The PDK used here is IHP SG13G2 with a modified .lib file: the timing, capacitance and power values were changed, while the .lef, .gds and wire RC files are unchanged. All results below are for the modified .lib, and differ from what the original PDK gives.

File: config.mk
export PLATFORM = ihp-sg13g2
export DESIGN_NAME = load_store_unit
export DESIGN_NICKNAME = d
export VERILOG_FILES = /design/src/rtl/load_store_unit.sv
export SDC_FILE = /design/constraint.sdc
export NUM_CORES = 1
export LEC_CHECK = 0
export ABC_CLOCK_PERIOD_IN_PS = 1400
export BUFFER_PORTS_ARGS = -buffer_cell sg13g2_buf_2
export CAP_MARGIN = 10
export CORE_MARGIN = 20
export CORE_UTILIZATION = 47
export DETAILED_ROUTE_END_ITERATION = 7
export GPL_ROUTABILITY_DRIVEN = 0
export LIB_FILES = /design/modified/sg13g2_stdcell_typ_1p20V_25C.lib
export PLACE_DENSITY = 0.79
export SYNTH_ARGS = -nofsm -noshare
export SYNTH_HDL_FRONTEND = slang
export SYNTH_SLANG_ARGS = --single-unit
File: constraint.sdc
create_clock -name Clock -period 1.4 [get_ports Clock]
set_input_delay 0.07 -clock Clock [delete_from_list [all_inputs] [get_ports Clock]]
set_output_delay 0.07 -clock Clock [all_outputs]
set_load 0.005 [all_outputs]
File: src/rtl/load_store_unit.sv
// rtl/load_store_unit.sv - MIPS byte/half/word load-store unit in front of a word-only DataMemory
//
// Purpose:
//   Turns byte-addressed LB/LBU/LH/LHU/LW/SB/SH/SW requests into word accesses.
//   Load results are sign/zero-extended. Sub-word stores become a read-modify-write
//   because DataMemory has no byte enables. Busy stalls the pipeline while an access
//   is in flight.
//
// Optional feature macro: LSU_MISALIGN_TRAP_EN
//   defined   : misaligned half/word or Size=11 drops the request and pulses Fault
//   undefined : Fault tied 0, Size=11 behaves as word, misaligned addresses align down
//
// Ports:
//   Clock, Reset_n        clock, asynchronous active-low reset
//   Req, Write, Size,     request handshake and fields, sampled only in IDLE
//   Unsigned, Addr,
//   StoreData
//   Busy                  high whenever the FSM is not IDLE
//   LoadData, LoadValid   extended load result and its one-cycle valid pulse
//   Fault                 one-cycle pulse for a dropped illegal request
//   MemAddress, MemWriteData, MemRead, MemWrite   registered DataMemory controls
//   MemReadData           combinational read data from DataMemory

module load_store_unit #(
  parameter int ADDR_W = 32,
  parameter int DATA_W = 32
) (
  input  logic              Clock,
  input  logic              Reset_n,
  input  logic              Req,
  input  logic              Write,
  input  logic [1:0]        Size,
  input  logic              Unsigned,
  input  logic [ADDR_W-1:0] Addr,
  input  logic [DATA_W-1:0] StoreData,
  output logic              Busy,
  output logic [DATA_W-1:0] LoadData,
  output logic              LoadValid,
  output logic              Fault,
  output logic [ADDR_W-1:0] MemAddress,
  output logic [DATA_W-1:0] MemWriteData,
  output logic              MemRead,
  output logic              MemWrite,
  input  logic [DATA_W-1:0] MemReadData
);

  localparam logic [1:0] SZ_BYTE = 2'b00;
  localparam logic [1:0] SZ_HALF = 2'b01;
  localparam logic [1:0] SZ_WORD = 2'b10;

  typedef enum logic [2:0] {
    S_IDLE   = 3'd0,
    S_LOAD   = 3'd1,
    S_STORE  = 3'd2,
    S_RMW_RD = 3'd3,
    S_RMW_WR = 3'd4
`ifdef LSU_MISALIGN_TRAP_EN
    ,S_FAULT = 3'd5
`endif
  } state_t;

  state_t      r_state;
  state_t      w_next_state;
  logic        w_accept;
  logic [1:0]  w_size_eff;

  logic [1:0]  r_size;
  logic        r_unsigned;
  logic [1:0]  r_lane;
  logic [15:0] r_store_data;

  logic [7:0]        w_rd_byte;
  logic [15:0]       w_rd_half;
  logic [DATA_W-1:0] w_load_ext;
  logic [DATA_W-1:0] w_merged;

  // Reserved size collapses onto word; with the trap enabled it never gets this far.
  assign w_size_eff = (Size == 2'b11) ? SZ_WORD : Size;

`ifdef LSU_MISALIGN_TRAP_EN
  logic w_illegal;
  assign w_illegal = (Size == 2'b11) ||
                     ((Size == SZ_HALF) && Addr[0]) ||
                     ((Size == SZ_WORD) && (Addr[1:0] != 2'b00));
`endif

  // Next-state logic
  always_comb begin
    w_next_state = r_state;
    w_accept     = 1'b0;
    case (r_state)
      S_IDLE: begin
        if (Req) begin
          w_accept = 1'b1;
`ifdef LSU_MISALIGN_TRAP_EN
          if (w_illegal)
            w_next_state = S_FAULT;
          else
`endif
          if (!Write)
            w_next_state = S_LOAD;
          else if (w_size_eff == SZ_WORD)
            w_next_state = S_STORE;
          else
            w_next_state = S_RMW_RD;
        end
      end
      S_RMW_RD: w_next_state = S_RMW_WR;
      default:  w_next_state = S_IDLE;
    endcase
  end

  // Lane extraction for loads and lane replacement for read-modify-write.
  // Halfwords always use Addr[1] as the lane, so a misaligned half aligns down.
  always_comb begin
    w_rd_byte = MemReadData[{r_lane, 3'b000} +: 8];
    w_rd_half = r_lane[1] ? MemReadData[31:16] : MemReadData[15:0];

    case (r_size)
      SZ_BYTE: w_load_ext = r_unsigned ? {24'h0, w_rd_byte} : {{24{w_rd_byte[7]}}, w_rd_byte};
      SZ_HALF: w_load_ext = r_unsigned ? {16'h0, w_rd_half} : {{16{w_rd_half[15]}}, w_rd_half};
      default: w_load_ext = MemReadData;
    endcase

    w_merged = MemReadData;
    if (r_size == SZ_BYTE)
      w_merged[{r_lane, 3'b000} +: 8] = r_store_data[7:0];
    else if (r_lane[1])
      w_merged[31:16] = r_store_data;
    else
      w_merged[15:0] = r_store_data;
  end

  always_ff @(posedge Clock or negedge Reset_n) begin
    if (!Reset_n)
      r_state <= S_IDLE;
    else
      r_state <= w_next_state;
  end

  // Registered outputs and captured request fields. Strobes are decoded from the
  // next state so they line up with the state they belong to.
  always_ff @(posedge Clock or negedge Reset_n) begin
    if (!Reset_n) begin
      Busy         <= 1'b0;
      MemRead      <= 1'b0;
      MemWrite     <= 1'b0;
      LoadValid    <= 1'b0;
      LoadData     <= '0;
      MemAddress   <= '0;
      MemWriteData <= '0;
      r_size       <= 2'b00;
      r_unsigned   <= 1'b0;
      r_lane       <= 2'b00;
      r_store_data <= 16'h0;
    end else begin
      Busy      <= (w_next_state != S_IDLE);
      MemRead   <= (w_next_state == S_LOAD)  || (w_next_state == S_RMW_RD);
      MemWrite  <= (w_next_state == S_STORE) || (w_next_state == S_RMW_WR);
      LoadValid <= (r_state == S_LOAD);

      if (w_accept) begin
        r_size       <= w_size_eff;
        r_unsigned   <= Unsigned;
        r_lane       <= Addr[1:0];
        r_store_data <= StoreData[15:0];
        MemAddress   <= {2'b00, Addr[ADDR_W-1:2]};
        if (w_next_state == S_STORE)
          MemWriteData <= StoreData;
      end

      if (r_state == S_LOAD)
        LoadData <= w_load_ext;

      // The merged word doubles as the merge register: it is ready and stable
      // for the whole RMW_WR strobe cycle.
      if (r_state == S_RMW_RD)
        MemWriteData <= w_merged;
    end
  end

`ifdef LSU_MISALIGN_TRAP_EN
  always_ff @(posedge Clock or negedge Reset_n) begin
    if (!Reset_n)
      Fault <= 1'b0;
    else
      Fault <= (w_next_state == S_FAULT);
  end
`else
  assign Fault = 1'b0;
`endif

endmodule

File: ihp-sg13g2_excerpts/config.mk
# From ihp-sg13g2/config.mk (excerpt)
# A value set with ?= is a default, which the design's own settings replace.
export DONT_USE_CELLS += \
sg13g2_lgcp_1 \
sg13g2_sighold \
sg13g2_slgcp_1 \
sg13g2_dfrbp_2
export MIN_ROUTING_LAYER    ?= Metal2
export MAX_ROUTING_LAYER    ?= Metal5
File: ihp-sg13g2_excerpts/tech.lef
# From ihp-sg13g2/lef/sg13g2_tech.lef (excerpt)
LAYER Metal1
  TYPE ROUTING ;
  DIRECTION HORIZONTAL ;
  PITCH 0.42 ;
  WIDTH 0.16 ;
END Metal1
LAYER Metal2
  TYPE ROUTING ;
  DIRECTION VERTICAL ;
  PITCH 0.48 ;
  WIDTH 0.20 ;
END Metal2
LAYER Metal3
  TYPE ROUTING ;
  DIRECTION HORIZONTAL ;
  PITCH 0.42 ;
  WIDTH 0.20 ;
END Metal3
LAYER Metal4
  TYPE ROUTING ;
  DIRECTION VERTICAL ;
  PITCH 0.48 ;
  WIDTH 0.20 ;
END Metal4
LAYER Metal5
  TYPE ROUTING ;
  DIRECTION HORIZONTAL ;
  PITCH 0.42 ;
  WIDTH 0.20 ;
END Metal5
# From ihp-sg13g2/lef/sg13g2_stdcell.lef (excerpt)
SITE CoreSite
  CLASS CORE ;
  SIZE 0.48 BY 3.78 ;
END CoreSite
File: ihp-sg13g2_excerpts/setRC.tcl
# From ihp-sg13g2/setRC.tcl (excerpt)
# kohm/um and pF/um, for estimates until the routed wires are extracted.
set_layer_rc -layer Metal2 -resistance 2.53519E-03 -capacitance 1.69121E-04
set_layer_rc -layer Metal3 -resistance 1.54329E-03 -capacitance 1.82832E-04
set_layer_rc -layer Metal4 -resistance 6.31424E-04 -capacitance 1.66454E-04
set_layer_rc -layer Metal5 -resistance 6.84051E-04 -capacitance 8.57431E-05
set_wire_rc -signal -resistance 2.07259E-03 -capacitance 1.73072E-04
set_wire_rc -clock -resistance 2.48603E-03 -capacitance 1.44812E-04
File: ihp-sg13g2_excerpts/modified/cells.lib
/* modified .lib: these are not the original PDK's values */
/* Excerpt of the modified library that the flow read. Cells: for some kinds of gate, the type with
   the most instances after synthesis of the first run. Some cells of the worst setup path after
   synthesis of the first run are included. Delay tables are given for some arcs of that path, cut
   to the rows and columns near its slews and loads. Of an arc's conditions, only those that set its
   delay on the path are kept. The other tables are samples, cut to their first index points.
   Everything else is left out. */
/* /design/modified/sg13g2_stdcell_typ_1p20V_25C.lib (modified) */
library (sg13g2_stdcell_typ_1p20V_25C) {
  delay_model : table_lookup;
  capacitive_load_unit (1,pf);
  leakage_power_unit : "1pW";
  time_unit : "1ns";
  voltage_unit : "1V";
  nom_voltage : 1.2;
  power_lut_template (POWER_7x7ds1) {
    variable_1 : input_transition_time;
    variable_2 : total_output_net_capacitance;
  }
  lu_table_template (TIMING_DELAY_7x7ds1) {
    variable_1 : input_net_transition;
    variable_2 : total_output_net_capacitance;
  }
  power_lut_template (passive_POWER_7x1ds1) {
    variable_1 : input_transition_time;
  }
  cell (sg13g2_a21oi_2) {
    area : 14.5152;
    pin (Y) {
      direction : "output";
      function : "!((A1*A2)+B1)";
      timing () {
        related_pin : "A2";
        timing_sense : negative_unate;
        timing_type : combinational;
        cell_rise (TIMING_DELAY_7x7ds1) {
          index_1 ("0.0186, 0.0966, 0.174");
          index_2 ("0.001, 0.0468");
          values ( \
            "0.0515054, 0.18758", \
            "0.0793341, 0.221045", \
            "0.0954805, 0.249158" \
          );
        }
      }
    }
    pin (A1) {
      direction : "input";
      capacitance : 0.00569678;
    }
    pin (A2) {
      direction : "input";
      capacitance : 0.00595867;
    }
    pin (B1) {
      direction : "input";
      capacitance : 0.00552731;
    }
  }
  cell (sg13g2_a22oi_1) {
    area : 10.8486;
    cell_leakage_power : 76.3758;
    pin (Y) {
      direction : "output";
      function : "!((A1*A2)+(B1*B2))";
      timing () {
        related_pin : "B1";
        timing_sense : negative_unate;
        timing_type : combinational;
        when : "(A1 * !A2)";
        cell_fall (TIMING_DELAY_7x7ds1) {
          index_1 ("0.0186, 0.0966");
          index_2 ("0.001, 0.0234");
          values ( \
            "0.0396824, 0.133848", \
            "0.0657246, 0.171473" \
          );
        }
      }
      internal_power () {
        related_pin : "B2";
        rise_power (POWER_7x7ds1) {
          index_1 ("0.0186, 0.0966");
          index_2 ("0.001, 0.0234");
          values ( \
            "0.00369023, 0.00403869", \
            "0.0033126, 0.00371623" \
          );
        }
      }
    }
    pin (A1) {
      direction : "input";
      capacitance : 0.00304154;
    }
    pin (A2) {
      direction : "input";
      capacitance : 0.00303378;
    }
    pin (B1) {
      direction : "input";
      capacitance : 0.00297711;
    }
    pin (B2) {
      direction : "input";
      capacitance : 0.00295508;
    }
  }
  cell (sg13g2_and2_1) {
    area : 9.072;
    cell_leakage_power : 101.831;
    pin (X) {
      direction : "output";
      function : "(A*B)";
      timing () {
        related_pin : "A";
        timing_sense : positive_unate;
        timing_type : combinational;
        cell_rise (TIMING_DELAY_7x7ds1) {
          index_1 ("0.0186, 0.0966, 0.174");
          index_2 ("0.001, 0.0234, 0.039");
          values ( \
            "0.0483972, 0.0986099, 0.130513", \
            "0.0718957, 0.122819, 0.154667", \
            "0.087316, 0.138842, 0.170855" \
          );
        }
      }
    }
    pin (A) {
      direction : "input";
      capacitance : 0.00302565;
    }
    pin (B) {
      direction : "input";
      capacitance : 0.00301798;
    }
  }
  cell (sg13g2_buf_2) {
    area : 9.072;
    cell_leakage_power : 85.3261;
    pin (X) {
      direction : "output";
      function : "A";
    }
    pin (A) {
      direction : "input";
      capacitance : 0.00340504;
    }
  }
  cell (sg13g2_buf_8) {
    area : 23.5872;
    pin (X) {
      direction : "output";
      function : "A";
      timing () {
        related_pin : "A";
        timing_sense : positive_unate;
        timing_type : combinational;
        cell_rise (TIMING_DELAY_7x7ds1) {
          index_1 ("0.0966, 0.174, 0.3294");
          index_2 ("0.001, 0.1872");
          values ( \
            "0.0918049, 0.164341", \
            "0.11591, 0.190371", \
            "0.150767, 0.229601" \
          );
        }
      }
    }
    pin (A) {
      direction : "input";
      capacitance : 0.0111355;
    }
  }
  cell (sg13g2_dfrbpq_1) {
    area : 48.9888;
    cell_leakage_power : 306.31;
    pin (Q) {
      direction : "output";
      function : "IQ";
      timing () {
        related_pin : "CLK";
        timing_sense : non_unate;
        timing_type : rising_edge;
        cell_fall (TIMING_DELAY_7x7ds1) {
          index_1 ("0.0186, 0.0966");
          index_2 ("0.001, 0.0234");
          values ( \
            "0.135771, 0.184024", \
            "0.168867, 0.217231" \
          );
        }
      }
    }
    pin (CLK) {
      direction : "input";
      capacitance : 0.00290816;
      internal_power () {
        rise_power (passive_POWER_7x1ds1) {
          index_1 ("0.0186, 0.0966");
          values ( \
            "0.0100526, 0.00970106" \
          );
        }
      }
    }
    pin (D) {
      direction : "input";
      capacitance : 0.0014906;
    }
    pin (RESET_B) {
      direction : "input";
      capacitance : 0.00534099;
    }
    ff (IQ,IQN) {
      clear : "RESET_B'";
      clocked_on : "CLK";
      next_state : "D";
    }
  }
  cell (sg13g2_inv_1) {
    area : 5.4432;
    cell_leakage_power : 29.6115;
    pin (Y) {
      direction : "output";
      function : "!(A)";
      timing () {
        related_pin : "A";
        timing_sense : negative_unate;
        timing_type : combinational;
        cell_rise (TIMING_DELAY_7x7ds1) {
          index_1 ("0.0186, 0.0966, 0.174");
          index_2 ("0.001, 0.0234, 0.039");
          values ( \
            "0.0246776, 0.101876, 0.153764", \
            "0.0478001, 0.152855, 0.20681", \
            "0.0593512, 0.193236, 0.253484" \
          );
        }
      }
    }
    pin (A) {
      direction : "input";
      capacitance : 0.00324022;
    }
  }
  cell (sg13g2_mux2_1) {
    area : 18.144;
    cell_leakage_power : 105.926;
    pin (X) {
      direction : "output";
      function : "(!S*A0)+(S*A1)";
      internal_power () {
        related_pin : "S";
        rise_power (POWER_7x7ds1) {
          index_1 ("0.0186, 0.0966, 0.174");
          index_2 ("0.001, 0.0234");
          values ( \
            "0.0118906, 0.0123892", \
            "0.0117709, 0.0122442", \
            "0.01173, 0.0121106" \
          );
        }
      }
    }
    pin (A0) {
      direction : "input";
      capacitance : 0.00328105;
    }
    pin (A1) {
      direction : "input";
      capacitance : 0.00340384;
    }
    pin (S) {
      direction : "input";
      capacitance : 0.00595937;
    }
  }
  cell (sg13g2_mux4_1) {
    area : 38.1024;
    pin (X) {
      direction : "output";
      function : "(A0*(!S0*!S1))+(A1*(S0*!S1))+(A2*(!S0*S1))+(A3*(S0*S1))";
      timing () {
        related_pin : "S0";
        timing_sense : negative_unate;
        timing_type : combinational;
        when : "(A2 * !A3 * S1)";
        cell_fall (TIMING_DELAY_7x7ds1) {
          index_1 ("0.0186, 0.0966, 0.174");
          index_2 ("0.001, 0.0234, 0.039");
          values ( \
            "0.16561, 0.234412, 0.268604", \
            "0.199264, 0.267946, 0.30223", \
            "0.220732, 0.28934, 0.323252" \
          );
        }
      }
    }
    pin (A0) {
      direction : "input";
      capacitance : 0.00328323;
    }
    pin (A1) {
      direction : "input";
      capacitance : 0.00325649;
    }
    pin (A2) {
      direction : "input";
      capacitance : 0.00328164;
    }
    pin (A3) {
      direction : "input";
      capacitance : 0.00335452;
    }
    pin (S0) {
      direction : "input";
      capacitance : 0.00973356;
    }
    pin (S1) {
      direction : "input";
      capacitance : 0.0059213;
    }
  }
  cell (sg13g2_nand2_1) {
    area : 7.2576;
    cell_leakage_power : 45.4975;
    pin (Y) {
      direction : "output";
      function : "!(A*B)";
      timing () {
        related_pin : "A";
        timing_sense : negative_unate;
        timing_type : combinational;
        cell_rise (TIMING_DELAY_7x7ds1) {
          index_1 ("0.0186, 0.0966, 0.174");
          index_2 ("0.001, 0.0234");
          values ( \
            "0.0220365, 0.0842545", \
            "0.0423944, 0.125628", \
            "0.0525539, 0.158409" \
          );
        }
      }
    }
    pin (A) {
      direction : "input";
      capacitance : 0.00277049;
    }
    pin (B) {
      direction : "input";
      capacitance : 0.002859;
    }
  }
  cell (sg13g2_nor2_1) {
    area : 7.2576;
    cell_leakage_power : 47.2664;
    pin (Y) {
      direction : "output";
      function : "!(A+B)";
    }
    pin (A) {
      direction : "input";
      capacitance : 0.00407451;
    }
    pin (B) {
      direction : "input";
      capacitance : 0.00391154;
    }
  }
  cell (sg13g2_nor2_2) {
    area : 10.8864;
    pin (Y) {
      direction : "output";
      function : "!(A+B)";
      timing () {
        related_pin : "A";
        timing_sense : negative_unate;
        timing_type : combinational;
        cell_rise (TIMING_DELAY_7x7ds1) {
          index_1 ("0.0186, 0.0966");
          index_2 ("0.001, 0.0234");
          values ( \
            "0.0330915, 0.0892105", \
            "0.0526916, 0.114994" \
          );
        }
      }
    }
    pin (A) {
      direction : "input";
      capacitance : 0.00777645;
    }
    pin (B) {
      direction : "input";
      capacitance : 0.00750979;
    }
  }
  cell (sg13g2_o21ai_1) {
    area : 9.072;
    cell_leakage_power : 65.8528;
    pin (Y) {
      direction : "output";
      function : "!((A1+A2)*B1)";
      timing () {
        related_pin : "A1";
        timing_sense : negative_unate;
        timing_type : combinational;
        cell_rise (TIMING_DELAY_7x7ds1) {
          index_1 ("0.0186, 0.0966");
          index_2 ("0.001, 0.0234, 0.039");
          values ( \
            "0.0601573, 0.201264, 0.297886", \
            "0.0858135, 0.230429, 0.327305" \
          );
        }
      }
    }
    pin (A1) {
      direction : "input";
      capacitance : 0.00300068;
    }
    pin (A2) {
      direction : "input";
      capacitance : 0.00297313;
    }
    pin (B1) {
      direction : "input";
      capacitance : 0.00285657;
    }
  }
  cell (sg13g2_or2_1) {
    area : 9.072;
    cell_leakage_power : 50.5538;
    pin (X) {
      direction : "output";
      function : "(A+B)";
      timing () {
        related_pin : "A";
        timing_sense : positive_unate;
        timing_type : combinational;
        cell_rise (TIMING_DELAY_7x7ds1) {
          index_1 ("0.0186, 0.0966");
          index_2 ("0.001, 0.0234");
          values ( \
            "0.0529847, 0.115001", \
            "0.0879186, 0.150426" \
          );
        }
      }
    }
    pin (A) {
      direction : "input";
      capacitance : 0.00222187;
    }
    pin (B) {
      direction : "input";
      capacitance : 0.00206741;
    }
  }
  cell (sg13g2_tielo) {
    area : 7.2576;
    cell_leakage_power : 42.8075;
    pin (L_LO) {
      direction : "output";
      function : "0";
    }
  }
}
# results with the modified .lib
# Use of the excerpt's cells after synthesis of the first run
# synth_cell_usage
cell_type,count,total_area_um2
dfrbpq_1,121,5927.6
mux2_1,90,1633.0
a22oi_1,56,607.5
inv_1,47,255.8
nand2_1,33,239.5
o21ai_1,28,254.0
buf_2,19,172.4
and2_1,16,145.2
nor2_1,14,101.6
buf_8,6,141.5
nor2_2,4,43.5
mux4_1,2,76.2
a21oi_2,2,29.0
or2_1,2,18.1
tielo,1,7.3
types not in the excerpt (16),125,1364.4
all cells,566,11016.7

# Worst setup path after synthesis of the first run, arc by arc
# No wires, ideal clock.
# synth_launch
kind,register to register
launch_clk_at_ns,0.0000
# synth_arcs
cell_type,pins,edge_in_out,input_slew_ns,load_cap_pF,arc_delay_ns,out_arrival_ns
dfrbpq_1,CLK -> Q,rise -> fall,0.0000,0.0224,0.1740,0.1740
buf_8,A -> X,fall -> fall,0.0668,0.0381,0.0972,0.2712
nor2_2,A -> Y,fall -> rise,0.0306,0.0116,0.0631,0.3343
mux4_1,S0 -> X,rise -> fall,0.0563,0.0059,0.1968,0.5311
a21oi_2,A2 -> Y,fall -> rise,0.0402,0.0300,0.1463,0.6774
buf_8,A -> X,rise -> rise,0.1522,0.0310,0.1210,0.7984
a22oi_1,B1 -> Y,rise -> fall,0.0342,0.0015,0.0470,0.8455
# synth_capture
t_arrival_ns,0.8455
required_ns,1.2871
setup_slack_ns,0.4416

# results with the modified .lib
==> results of run 1 <==
[logic make-up after synthesis]
| group | count (synthesis) | synth area share (%) |
|---|---|---|
| mux | 92 | 15.51 |
| buf+inv | 99 | 7.411 |
| flops | 121 | 53.81 |
| compound gates | 148 | 14.87 |
| other cells | 1 | 0.06588 |
| simple gates | 105 | 8.334 |
[through the flow]
stage / utilization (%) / instances / cell area (sq um) / hold WS (ns) / power (W)
floorplan: - / 568 / 11030 / 0.1406 / 0.007399
global placement: 57.56 / 803 / 12950 / 0.2209 / 0.008675
detailed placement: 57.56 / 803 / 12950 / 0.2354 / 0.008776
CTS: 71.79 / 960 / 16160 / 0.05087 / 0.01487
global route: 71.79 / 960 / 16160 / 0.06236 / 0.01546
finish: 71.79 / 960 / 16160 / 0.06902 / 0.01494
[cell type report]
type	count	area, sq um	share of cell area, %
Sequential cell	121	5928	36.69
Multi-Input combinational cell	345	4267	26.42
Timing Repair Buffer	386	4113	25.46
Clock buffer	56	1555	9.625
Inverter	49	270.3	1.673
Tie cell	3	21.77	0.1348
[layout by cell type (no fill, tap or decap), types with 3 or more instances in the layout]
master         Yosys  final
buf_2             19    205
dfrbpq_1         121    121
dlygate4sd3_1      0    101
mux2_1            90     90
buf_1             18     85
a22oi_1           56     56
inv_1             47     47
buf_8              6     34
nand2_1           33     33
a21o_1            30     30
o21ai_1           28     28
a21oi_1           18     18
and2_1            16     16
buf_16             0     16
nor2_1            14     14
a221oi_1          14     14
nor2b_1           13     13
nand2b_1           6      6
nand3b_1           5      5
nand3_1            5      5
nor2_2             4      4
tielo              1      3
[report_power, final]
group / internal (W) / switching, W
clock: 0.00431 / 0.00157
sequential: 0.00536 / 0.000473
combinational: 0.00193 / 0.00131
total: 0.0116 / 0.00335
[cells in the mapped netlist, types with 7 or more instances]
cell type and number:
and2_1 16, a22oi_1 56, nor2_1 14, nand2_1 33, buf_2 19, nor2b_1 13
inv_1 47, a21o_1 30, o21ai_1 28, buf_4 7, dfrbpq_1 121, buf_1 18
a221oi_1 14, a21oi_1 18, mux2_1 90
[worst max-delay path: cells and delay by family, from the launching register on]
kind | cells | cell delay [ns]
AOI/OAI and AO/OA | 2 | 0.29
and+or+nand+nor | 1 | 0.16
DFF | 1 | 0.25
buffers and inverters | 2 | 0.36
[per-layer routing]
layer	up-vias	GRT usage, %
Metal1	2872	-
Metal2	2825	29.49
Metal3	291	16.15
Metal4	8	1.302
Metal5	-	0
[repair_timing]
action,CTS,global route
hold endpoints to repair,117,0
hold buffers,101,0
gates resized for setup,0,0
endpoints found under the setup margin,0,0
[sequential cells by signal, summed over array words and instances (netlist names)]
| name | cells |
|---|---|
| LoadData | 32 |
| MemWriteData | 32 |
| MemAddress | 30 |
| r_store_data | 16 |
| r_state | 3 |
| r_lane | 2 |
| r_size | 2 |
| Busy | 1 |
| LoadValid | 1 |
| MemWrite | 1 |
| r_unsigned | 1 |
[final timing paths]
| check | to | startpoint | slack (ns) | cells after the start |
|---|---|---|---|---|
| worst max register to register | MemWriteData[9] | r_lane[1] | 0.21 | 5 |
| worst max-delay path | MemWriteData[9] | r_lane[1] | 0.21 | 5 |
| min in group asynchronous | MemAddress[26] | Reset_n | 0.08 | 2 |
| worst min-delay path | r_state[0] | Req | 0.07 | 4 |
| max in group asynchronous | MemWriteData[8] | Reset_n | 0.93 | 3 |
| worst min register to register | MemWriteData[13] | MemWriteData[13] | 0.27 | 2 |
==> metrics.cfg, run 1 <==
[pwr]
max-vdd-ir-drop_uv = 12440
total_leakage_power_nw = 358.8
power_per_cell_area_mw_per_mm2 = 925.0

[timing]
setup-violations-final = 0
worst_pin_slew_ns = 0.2628
period_minus_slack_ns = 1.195
timing.final.ws_setup_ns = 0.2052
drv_fanout = 1
timing.fmax_mhz = 836.9
rsz_0062_raised_after_global_routing = false
timing_hold_violations_final = 0
relSlewSlack_pct = 89.52
timing.final.max_slew_violations = 0
fin_worst_skew_ns = 0.006341
post-route-period-util_pct = 85.34
timing.setup.tns_ns = 0

[placed_design]
place_worst_setup_slack_ns = 0.2429
place.port_buffers = 200
detailed_place_hpwl_um = 23500

[worst_setup_path]
crit_chain = buf_1, buf_1, or2_1, a22oi_1, a221oi_1
crit_path_start_kind = flop
critPathMostFrequentCell = buf_1
worst-setup-path-type = flop to flop
timing.critical_path.required_ns = 1.66
timing.critical_path.fanout_max = 8
worst_ep_arrival_time_ns = 1.45
critical_path.endpoint_type = flop
cpPeakStageDelay_ns = 0.25
worst_path_max_delay_cell = dfrbpq_1

[route]
remaining_drc_errors = 0
antenna_violating_nets_left = 0
wirelength_um = 32020
post_drt_wl_per_cell_um = 33.35
via_count = 5996
initialDrtViolationCount = 373
top_signal_layer_used = Metal5
drt-metal2-wl_um = 16780
metal3_wirelength_um = 13020
drt-vias-per-instance = 6.246
metal4RoutedLength_um = 2167
drt-pass1-iter-count = 5

[global_routing]
grt_pass1_vias = 6047
grt_first_pass_wirelength_um = 46590
global_route.usage.total_pct = 11.32
overflow = 0
initial_antenna_violation_count = 0
grt_start_max_net_pins = 17

[floorplanning]
die_area_sq_mm = 0.03729
taps = 0
floorplan.initialDensity_pct = 48.97
dieHeight_um = 193.1
io_pins = 204
num_rows = 39
core_area_sq_mm = 0.02250
chipWidth_um = 193.1

[synth]
post_synth_main_area_contributors = dfrbpq_1 (54%), mux2_1 (15%), a22oi_1 (5.5%)
synth.ff_latch_count = 121
synth_top_area_share_pct = 53.81
synth_area_per_cell_sq_um = 19.47
yosysWarnings = 1
synth.cell_area_sq_mm = 0.01102
synth_cell_types = 31
syn_inst_count = 566
synth_area_leader_cell = dfrbpq_1
synth_seq_area_share_pct = 53.81
synth-main-ff-cell = dfrbpq_1

[clocking]
cts.htree.levels = 5
clk_pin_slew_ns = 0.03
cts-root-buf = buf_8
tritoncts_clock_tree = built
clock_sinks = 121
clockBufferDepth = 3
cts_made_buffers = 49
worstSkewPairLatency_ns = 0.40
cts.repair_timing.setup_buffer_count = 0

[run_status]
outcome = finished with violations
violations = max-fanout violations

[cells_and_area]
area_growth_pct = 46.62
net_total_in_the_final_layout = 1058
drive_above_1_share_pct = 27.81
antennaDiodeCount = 0
layout.filler_cells = 934

[min_path]
worst_hold_path_type = primary input to flop

[flow_run]
drv_cap = 0

(Power assumes the default switching activity.)
==> inputs of run 2 (changes only) <==
ABC_CLOCK_PERIOD_IN_PS = 1000   (was 1400)
PLACE_DENSITY = 0.82   (was 0.79)
clock period = 1 ns   (was 1.4 ns; I/O delays follow)
# results with the modified .lib
==> run 2 against run 1 <==
Net effect: the run ends with max-fanout violations, negative setup slack unresolved; clock power up 39%; critical path depth is 2 higher; cell count rose by 2.2%; wire length is 5.2% higher; sequential power rose by 40%; via count up 3.2%; global-route usage grew 0.51 points; first-iteration DRC count rose by 29%; count of clock-buffer cells in the layout stayed put; critical endpoint is now MemWriteData[6]; highest routed layer unchanged.
==> metrics.cfg, run 2 (synthesized netlist as in run 1, its figures left out) <==
[pwr]
max-vdd-ir-drop_uv = 14360
p_total_w = 0.02122
total_leakage_power_nw = 351.8
power_per_cell_area_mw_per_mm2 = 1274

[route]
wirelength_um = 33680
metal4RoutedLength_um = 1969
drt-metal2-wl_um = 16600
remaining_drc_errors = 0
drt-pass1-iter-count = 4
initialDrtViolationCount = 480
post_drt_wl_per_cell_um = 34.33
drt-vias-per-instance = 6.307
antenna_violating_nets_left = 0
via_count = 6187
metal3_wirelength_um = 15100

[timing]
rsz_0062_raised_after_global_routing = true
timing.fmax_mhz = 953.6
setup-violations-final = 9
post-route-period-util_pct = 104.9
fin_worst_skew_ns = 0.01108
worst_pin_slew_ns = 0.2465
timing.final.ws_setup_ns = -0.04866
timing.final.max_slew_violations = 0
drv_fanout = 1
timing_hold_violations_final = 0
relSlewSlack_pct = 90.17
period_minus_slack_ns = 1.049

[worst_setup_path]
timing.critical_path.required_ns = 1.29
crit_path_start_kind = flop
critical_path.endpoint_type = flop
timing.critical_path.fanout_max = 8
worst_ep_arrival_time_ns = 1.34
worst-setup-path-type = flop to flop
r2r_slack_ns = -0.05

[clocking]
cts_made_buffers = 49
clockBufferDepth = 3
cts.htree.levels = 5
clock_sinks = 121
worstSkewPairLatency_ns = 0.40
clk_pin_slew_ns = 0.02
tritoncts_clock_tree = built
cts-root-buf = buf_8

[global_routing]
grt_pass1_vias = 6390
overflow = 0
initial_antenna_violation_count = 0
grt_start_max_net_pins = 17
grt_first_pass_wirelength_um = 48970
global_route.usage.total_pct = 11.83

[cells_and_area]
largestRegisters = LoadData x32, MemWriteData x32, MemAddress x30
final_core_util_pct = 74.04
most_common_cell_after_layout_fill_and_taps_aside = buf_2
antennaDiodeCount = 0
mostFrequentLayoutCells = buf_2 (230), dfrbpq_1 (115), dlygate4sd3_1 (101)
area_growth_pct = 51.21
multi_input_area_sq_mm = 0.004289
layout.filler_cells = 839
seq_area_sq_mm = 0.005939
net_total_in_the_final_layout = 1079
drive_above_1_share_pct = 33.23

[flow_run]
drv_cap = 0

[floorplanning]
io_pins = 204
taps = 0
floorplan.initialDensity_pct = 48.97
core_area_sq_mm = 0.02250
die_area_sq_mm = 0.03729
num_rows = 39
dieHeight_um = 193.1
chipWidth_um = 193.1

[placed_design]
detailed_place_hpwl_um = 23540
place.port_buffers = 200

[run_status]
outcome = finished with violations
violations = max-fanout violations, negative setup slack

[min_path]
worst_hold_path_type = primary input to flop

[run 2: final cells by class]
class | instances | area share [%]
Timing Repair Buffer | 407 | 27.53
Inverter | 49 | 1.623
Multi-Input combinational cell | 345 | 25.74
Sequential cell | 121 | 35.64
Tie cell | 3 | 0.1307
Clock buffer | 56 | 9.332
[run 2: final timing paths]
check                                   end              from  depth (start not counted)
hold / removal              r_store_data[8]               Req                          5
hold reg to reg            MemWriteData[13]  MemWriteData[13]                          2
setup reg to reg            MemWriteData[6]         r_size[0]                          7
min in group asynchronous  MemWriteData[30]           Reset_n                          2
setup / recovery            MemWriteData[6]         r_size[0]                          7
max in group asynchronous  MemWriteData[22]           Reset_n                          3
[run 2: per-layer routing]
layer,global-route usage [%],up-vias,part of all wire [%]
Metal3,18.39,316,45
Metal1,-,2917,-
Metal5,0,-,0.039
Metal4,0.7114,6,5.8
Metal2,29.53,2948,49
[run 2: critical path: stages, from the launching register on]
cell and delay [ns]:
dfrbpq_2 0.18, buf_1 0.09, buf_1 0.09, nor2_2 0.05, a21oi_1 0.13, buf_8 0.13
mux2_1 0.15, a21o_1 0.12
[run 2: stage by stage]
step | TNS (ns) | cells | hold slack [ns] | setup WS [ns] | instance area (sq um)
floorplan | 0 | 568 | 0.1206 | 0.04157 | 11030
global placement | 0 | 815 | 0.2115 | 0.01395 | 13290
detailed placement | -0.6988 | 816 | 0.2123 | -0.1243 | 13300
CTS | 0 | 972 | 0.04099 | 0.003458 | 16520
global route | -1.148 | 981 | 0.02380 | -0.1003 | 16660
finish | -0.3117 | 981 | 0.02624 | -0.04866 | 16660
[run 2: report_power, final]
| part | total [W] | switching (W) | internal, W |
|---|---|---|---|
| sequential | 0.00816 | 0.000653 | 0.00751 |
| combinational | 0.00486 | 0.00192 | 0.00294 |
| clock | 0.00820 | 0.00216 | 0.00604 |
[run 2: what timing repair did]
item,4_1_cts,5_1_grt
setup buffers,0,9
pin swaps,5,22
gates resized for setup,11,21
hold endpoints to repair,117,0
setup endpoints to repair,25,53
hold buffers,101,0
